File: src/rtl/reg_arb_pkg.sv
// Shared types and constants for the register-file access arbiter.
// The FSM encodings are plain constants so older code can still compare against them.
package reg_arb_pkg;

  localparam int NUM_REGS  = 12;
  localparam int REG_WIDTH = 8;
  localparam int CAR_REG   = 11;
  localparam int AW        = $clog2(NUM_REGS);

  typedef logic [0:0] state_t;
  localparam state_t ST_INIT = 1'b0;
  localparam state_t ST_RUN  = 1'b1;

  typedef enum logic {
    PORT_CORE = 1'b0,
    PORT_DBG  = 1'b1
  } port_e;

  typedef logic [AW-1:0]        addr_t;
  typedef logic [REG_WIDTH-1:0] data_t;

endpackage

File: src/rtl/rr_arb2.sv
// Two-way round-robin arbiter. When both requesters are eligible, the port named
// by the pointer wins. The pointer moves past the winner on each advance strobe.
module rr_arb2
  import reg_arb_pkg::*;
(
  input  logic       clk,
  input  logic       rst,
  input  logic [1:0] elig,
  input  logic       advance,
  output logic [1:0] grant
);

  port_e rr_r;

  // one-hot grant: a lone eligible port wins outright, a tie goes to the pointer
  always_comb begin
    grant = 2'b00;
    if (elig == 2'b11) begin
      if (rr_r == PORT_DBG) begin
        grant = 2'b10;
      end else begin
        grant = 2'b01;
      end
    end else begin
      grant = elig;
    end
  end

  // pointer update on an accepted transfer
  always_ff @(posedge clk or posedge rst) begin
    if (rst) begin
      rr_r <= PORT_CORE;
    end else if (advance) begin
      rr_r <= port_e'(~grant[1]);
    end else begin
      rr_r <= rr_r;
    end
  end

endmodule

File: src/rtl/reg_access_arb.sv
// Sole owner of the register file ports: clears r1..rN-1 after reset, then arbitrates
// single-beat reads and writes from the core and debug ports, next to the ALU carry write.
module reg_access_arb
  import reg_arb_pkg::*;
#(
  parameter  int NUM_REGS  = 12,
  parameter  int REG_WIDTH = 8,
  parameter  int CAR_REG   = 11,
  localparam int AW        = $clog2(NUM_REGS)
) (
  input  logic                      clk,
  input  logic                      rst,
  input  logic [1:0]                req_valid,
  output logic [1:0]                req_ready,
  input  logic [1:0]                req_write,
  input  logic [1:0][AW-1:0]        req_addr,
  input  logic [1:0][REG_WIDTH-1:0] req_wdata,
  output logic [1:0]                rsp_valid,
  output logic [REG_WIDTH-1:0]      rsp_data,
  input  logic                      car_valid,
  input  logic [REG_WIDTH-1:0]      car_data,
  output logic                      init_done,
  output logic                      rf_reg_read,
  output logic [AW-1:0]             rf_rs_addr,
  output logic [AW-1:0]             rf_rt_addr,
  output logic                      rf_reg_write,
  output logic [AW-1:0]             rf_rd_addr,
  output logic [REG_WIDTH-1:0]      rf_rd_in,
  output logic                      rf_car_write,
  output logic [REG_WIDTH-1:0]      rf_car_in,
  input  logic [REG_WIDTH-1:0]      rf_rs_out
);

  localparam logic [AW-1:0] LAST_ADDR = AW'(NUM_REGS - 1);
  localparam logic [AW-1:0] CAR_ADDR  = AW'(CAR_REG);

  state_t        state_r;
  logic [AW-1:0] cnt_r;
  logic [1:0]    rsp_valid_r;
  logic [1:0]    elig_s;
  logic [1:0]    grant_s;
  logic          gnt_port_s;

  // a port that would race the ALU carry write on the carry register sits out this cycle
  always_comb begin
    elig_s = 2'b00;
    for (int p = 0; p < 2; p++) begin
      if ((state_r == ST_RUN) && req_valid[p] &&
          !(req_write[p] && (req_addr[p] == CAR_ADDR) && car_valid)) begin
        elig_s[p] = 1'b1;
      end else begin
        elig_s[p] = 1'b0;
      end
    end
  end

  rr_arb2 u_rr_arb2 (
    .clk     (clk),
    .rst     (rst),
    .elig    (elig_s),
    .advance (grant_s != 2'b00),
    .grant   (grant_s)
  );

  assign gnt_port_s = grant_s[1];
  assign req_ready  = grant_s;
  assign init_done  = (state_r == ST_RUN);
  assign rsp_valid  = rsp_valid_r;
  assign rsp_data   = rf_rs_out;

  // carry writes bypass arbitration entirely, even during init
  assign rf_car_write = car_valid;
  assign rf_car_in    = car_data;

  // register file port mux: the init clear sweep, or the single granted transfer
  always_comb begin
    rf_reg_read  = 1'b0;
    rf_rs_addr   = {AW{1'b0}};
    rf_reg_write = 1'b0;
    rf_rd_addr   = {AW{1'b0}};
    rf_rd_in     = {REG_WIDTH{1'b0}};
    if (state_r == ST_INIT) begin
      rf_reg_write = 1'b1;
      rf_rd_addr   = cnt_r;
    end else if (grant_s != 2'b00) begin
      if (req_write[gnt_port_s]) begin
        rf_reg_write = 1'b1;
        rf_rd_addr   = req_addr[gnt_port_s];
        rf_rd_in     = req_wdata[gnt_port_s];
      end else begin
        rf_reg_read = 1'b1;
        rf_rs_addr  = req_addr[gnt_port_s];
      end
    end else begin
      rf_reg_read  = 1'b0;
      rf_reg_write = 1'b0;
    end
  end

  assign rf_rt_addr = rf_rs_addr;

  // init sweep counter and FSM; RUN is left only through rst
  always_ff @(posedge clk or posedge rst) begin
    if (rst) begin
      state_r <= ST_INIT;
      cnt_r   <= AW'(1);
    end else begin
      case (state_r)
        ST_INIT: begin
          cnt_r <= cnt_r + AW'(1);
          if (cnt_r == LAST_ADDR) begin
            state_r <= ST_RUN;
          end else begin
            state_r <= ST_INIT;
          end
        end
        ST_RUN: begin
          state_r <= ST_RUN;
          cnt_r   <= cnt_r;
        end
        default: begin
          state_r <= ST_INIT;
          cnt_r   <= AW'(1);
        end
      endcase
    end
  end

  // read response flag follows the register file's one-cycle read latency
  always_ff @(posedge clk or posedge rst) begin
    if (rst) begin
      rsp_valid_r <= 2'b00;
    end else begin
      rsp_valid_r <= grant_s & ~req_write;
    end
  end

endmodule
File: config.mk
export PLATFORM = asap7
export DESIGN_NAME = reg_access_arb
export DESIGN_NICKNAME = d
export VERILOG_FILES = /design/src/rtl/reg_arb_pkg.sv /design/src/rtl/rr_arb2.sv /design/src/rtl/reg_access_arb.sv
export SDC_FILE = /design/constraint.sdc
export NUM_CORES = 1
export LEC_CHECK = 0
export BUFFER_PORTS_ARGS = -buffer_cell BUFx2_ASAP7_75t_R
export CORE_MARGIN = 2
export CORE_UTILIZATION = 38
export CORNER = TC
export CTS_BUF_LIST = BUFx8_ASAP7_75t_R
export DETAILED_ROUTE_END_ITERATION = 12
export HOLD_SLACK_MARGIN = 5.0
export PLACE_DENSITY = 0.84
export SYNTH_ARGS = -nofsm -noshare
export SYNTH_HDL_FRONTEND = slang
export SYNTH_HIERARCHICAL = 1
export SYNTH_MINIMUM_KEEP_SIZE = 0
export SYNTH_SLANG_ARGS = --single-unit
File: constraint.sdc
# times in ps, capacitances in fF
create_clock -name clk -period 290 [get_ports clk]
set_input_delay 14.5 -clock clk [delete_from_list [all_inputs] [get_ports clk]]
set_output_delay 14.5 -clock clk [all_outputs]
set_load 3 [all_outputs]
==> impl_results.rst <==
.. list-table::
   :header-rows: 1

   * - Metric
     - Value
   * - Worst rel slew slack
     - 0.811
   * - Run status
     - finished, violations left
   * - Worst hold path class
     - input pin to register
   * - Synth top area share
     - 0.218
   * - Async set-reset flop share out of synthesis
     - 1.00
   * - Standard-cell rows
     - 21
   * - Overall via count from detail_route
     - about 1200
   * - Antenna cells
     - 0
   * - Die Wd
     - ~10 µm
   * - Number of setup violations in the final report
     - 22
   * - Number of top-level pins
     - 91
   * - Area Growth Syn to Fin
     - 55.4%
   * - Library cells used by synthesis
     - 26
   * - Worst setup margin
     - -25.8 ps
   * - Dominant cells by area after synthesis
     - DFFASRHQNx1 (22%), BUFx2 (12%), AND2x2 (11%)
   * - Minimum period implied by the final worst setup slack
     - between 300 and 400 ps
   * - Final non-filler cell total
     - 224
   * - Static power due to leakage
     - 22.4 nW
   * - Clock latency reported for the late side of the worst-skew pair
     - 41 ps
   * - Post-Place Cells
     - 210
   * - Worst EP arrival
     - 301 ps
   * - Total count of max-transition violations in the final report
     - 0
   * - Required arrival time at the worst endpoint
     - between 200 and 300 ps
   * - DRC
     - 0
   * - Setup Total Neg Slack
     - -455 ps
   * - Endpoint of the worst register-to-register path
     - u_rr_arb2/rr_r$_DFFE_PP0P_
   * - Cell with the most instances after synthesis
     - BUFx2
   * - Number of nets with antenna violations after detailed routing
     - 0
   * - Global routing's busiest layer
     - M2
   * - Cell depth of the worst min-delay path
     - 3
   * - Clock Tree Buf Depth
     - 2
   * - Remaining Overflow, GRT
     - 0
   * - Average wire per cell in the routed design
     - about 1.9 µm
   * - Clock Skews
     - between 0.6 and 0.7 ps
   * - Commonest cells post-synth
     - BUFx2 (22), AND2x2 (18), AO21x1 (12)
   * - CP endpoint kind
     - output port
   * - Source of the worst hold timing path
     - req_write[1]
   * - M2 usage in global routing
     - 0.0875
   * - Slew at the pin closest to its max-slew limit
     - 60.4 ps
   * - Share of the clock period used by the worst path
     - 1.09
   * - Number of global-route vias before repair
     - roughly 1200
   * - Start of the worst register-to-register path
     - init_done$_DFF_PP0_
   * - Crit Path Category
     - register to output port
   * - Seq/Total Area, Yosys
     - 0.218
   * - Register bit total from synthesis
     - 8
   * - Synth Flop Type
     - DFFASRHQNx1
   * - Synth Area per Inst
     - ~0.11 µm²
   * - Layout cell share with drive strength beyond 1
     - 0.709
   * - Endpoint with the worst hold slack
     - rsp_valid[1]$_DFF_PP0_
   * - Worst-case register-to-register setup slack
     - about 33 ps
   * - Violation count after the first detailed-route iteration
     - 8
   * - Core region area
     - around 34 µm²
   * - Register clock-pin slew on the reported worst setup and hold paths
     - 10 ps
   * - Area of the die
     - approximately 100 µm²
   * - Count of buffers from port buffering
     - 58
   * - Pin count of the biggest net entering global routing
     - 20
   * - Endpoints failing hold
     - 0
   * - GRT M4 Usage
     - 0.0486
   * - Max H-tree Level
     - 1
   * - Max frequency
     - 3170 MHz
   * - Total length of routed wires
     - 432 µm
   * - Violated checks
     - negative setup slack
   * - Number of nets in the finished design
     - 231
   * - Largest voltage drop on the vdd net
     - ~0.003 V
   * - M3 track demand over resource in global routing
     - 0.0817
   * - Syn Std Cell Area
     - 13.9 µm²
   * - Fill cell total of the finished layout
     - 190
   * - Power Dens Cells
     - 7350 nW/µm²
   * - TritonCTS clock tree
     - built
   * - First-pass iteration count of the detailed router
     - 2
   * - Initial Util
     - 0.412
   * - Root buffer selected by CTS
     - BUFx8
   * - Clk sinks
     - 8
   * - Biggest area consumer among synthesized cells
     - DFFASRHQNx1
   * - Synth Warn #
     - 33
   * - Count of cells along the worst register-to-register path
     - 8
   * - Weighted congestion reported at the end of routability-driven placement
     - around 0.53
   * - Height of the chip
     - 10.0 µm
   * - Final HPWL DP
     - 376 µm
   * - First-pass GRT wire length
     - 649 µm
   * - Vias per std cell
     - approximately 5.6
   * - Max-capacitance violation count
     - 0
   * - Startpoint kind of the worst setup timing path
     - register
   * - Largest fanout of any net on the critical path
     - 5
   * - Clock buffers created by TritonCTS
     - 3
   * - Post-synthesis instance total
     - 124
   * - Unrepaired setup endpoints after global routing
     - yes
   * - Total Routing Usage GR
     - 0.0516
-- flip-flops by register name, summed over array words and instances, names as in the netlist --
signal and flops:
init_done 1, cnt_r 4, u_rr_arb2/rr_r 1, rsp_valid 2
-- final cells by class --
class | count | area, µm² | share of cell area
Multi-Input combinational cell | 76 | 8.63 | 0.400
Timing Repair Buffer | 74 | 7.12 | 0.330
Sequential cell | 8 | 3.03 | 0.141
Tap cell | 42 | 1.22 | 0.0568
Inverter | 13 | 0.685 | 0.0318
Clock buffer | 3 | 0.525 | 0.0243
Tie cell | 8 | 0.350 | 0.0162
-- report_power, final --
part / switching [mW] / internal [mW]
logic: 0.0359 / 0.0492
clock network: 0.0113 / 0.0349
registers: 0.00131 / 0.0259
total: 0.0485 / 0.110
-- timing repair --
action / CTS / global route
endpoints found under the setup margin: 22 / 22
hold buffers: 3 / 0
pin swaps: 15 / 4
cloned: 2 / 0
resized for setup: 49 / 7
endpoints found under the hold margin: 8 / 0
setup buffers: 6 / 0
-- routing by layer --
metal / routed length [µm] / up-vias
M2: 133 / 596
M7: 0 / -
M6: 0 / 0
M4: 79 / 61
M3: 166 / 96
M5: 53 / 0
M1: - / 494
-- cell families (layout without fill, tap and decap cells) --
kind of cell / count (synthesis) / in the layout / share of synthesized area
flip-flops: 8 / 8 / 0.218
buffers and inverters: 40 / 90 / 0.202
AO/OA/AOI/OAI: 24 / 25 / 0.209
XOR/XNOR: 4 / 4 / 0.0462
AND/OR/NAND/NOR: 46 / 47 / 0.318
other: 2 / 8 / 0.00630
-- cell usage in the layout, fill, tap and decap left out --
cell type,instances
INVx4,1
OR2x2,1
AND2x4,6
BUFx8,3
DFFASRHQNx1,8
OR2x6,1
OA211x2,4
BUFx3,13
INVx1,10
AND2x2,16
NOR2x1,1
NAND2x1,5
AO31x2,4
BUFx2,40
BUFx6f,21
OR4x1,3
AO21x1,12
AND4x1,1
NAND2x2,1
OA21x2,2
INVx2,1
XNOR2x2,4
AND3x2,6
INVx5,1
AND3x4,2
AOI22x1,1
TIEHIx1,8
AO21x2,2
AND3x1,4
-- worst max-delay path, stage by stage (launching register included) --
cell and delay, ps:
DFFASRHQNx1 70, INVx4 15, AND3x4 29, NAND2x2 12
AND2x4 23, AND2x2 20, AO21x1 26, OA211x2 42
BUFx6f 21
-- stage by stage --
step / hold WS, ps / utilization / power (mW) / setup slack (ps) / cell area, µm²
after detailed placement: 15.7 / 0.537 / 0.0930 / -5.93 / 18.1
after CTS: 5.76 / 0.631 / 0.157 / -23.1 / 21.2
after floorplan: -3.13 / - / 0.0823 / -24.2 / 14.6
after global routing: 7.57 / 0.640 / 0.163 / -30.5 / 21.6
final: 6.82 / 0.640 / 0.158 / -25.8 / 21.6
after global placement: 15.6 / 0.537 / 0.0925 / -2.99 / 18.1
-- worst max path at each step --
stage	cells past startpoint	startpoint	slack [ps]	end
2_1_floorplan	10	init_done$_DFF_PP0_	-24	rf_rt_addr[0]
3_3_place_gp	8	init_done$_DFF_PP0_	-3	rf_reg_write
3_5_place_dp	8	init_done$_DFF_PP0_	-6	rf_reg_write
4_1_cts	8	init_done$_DFF_PP0_	-23	rf_rs_addr[1]
5_1_grt	8	init_done$_DFF_PP0_	-31	rf_rs_addr[3]
6_report	8	init_done$_DFF_PP0_	-26	rf_rs_addr[1]
Note: power is estimated with default switching activity, not from simulation.
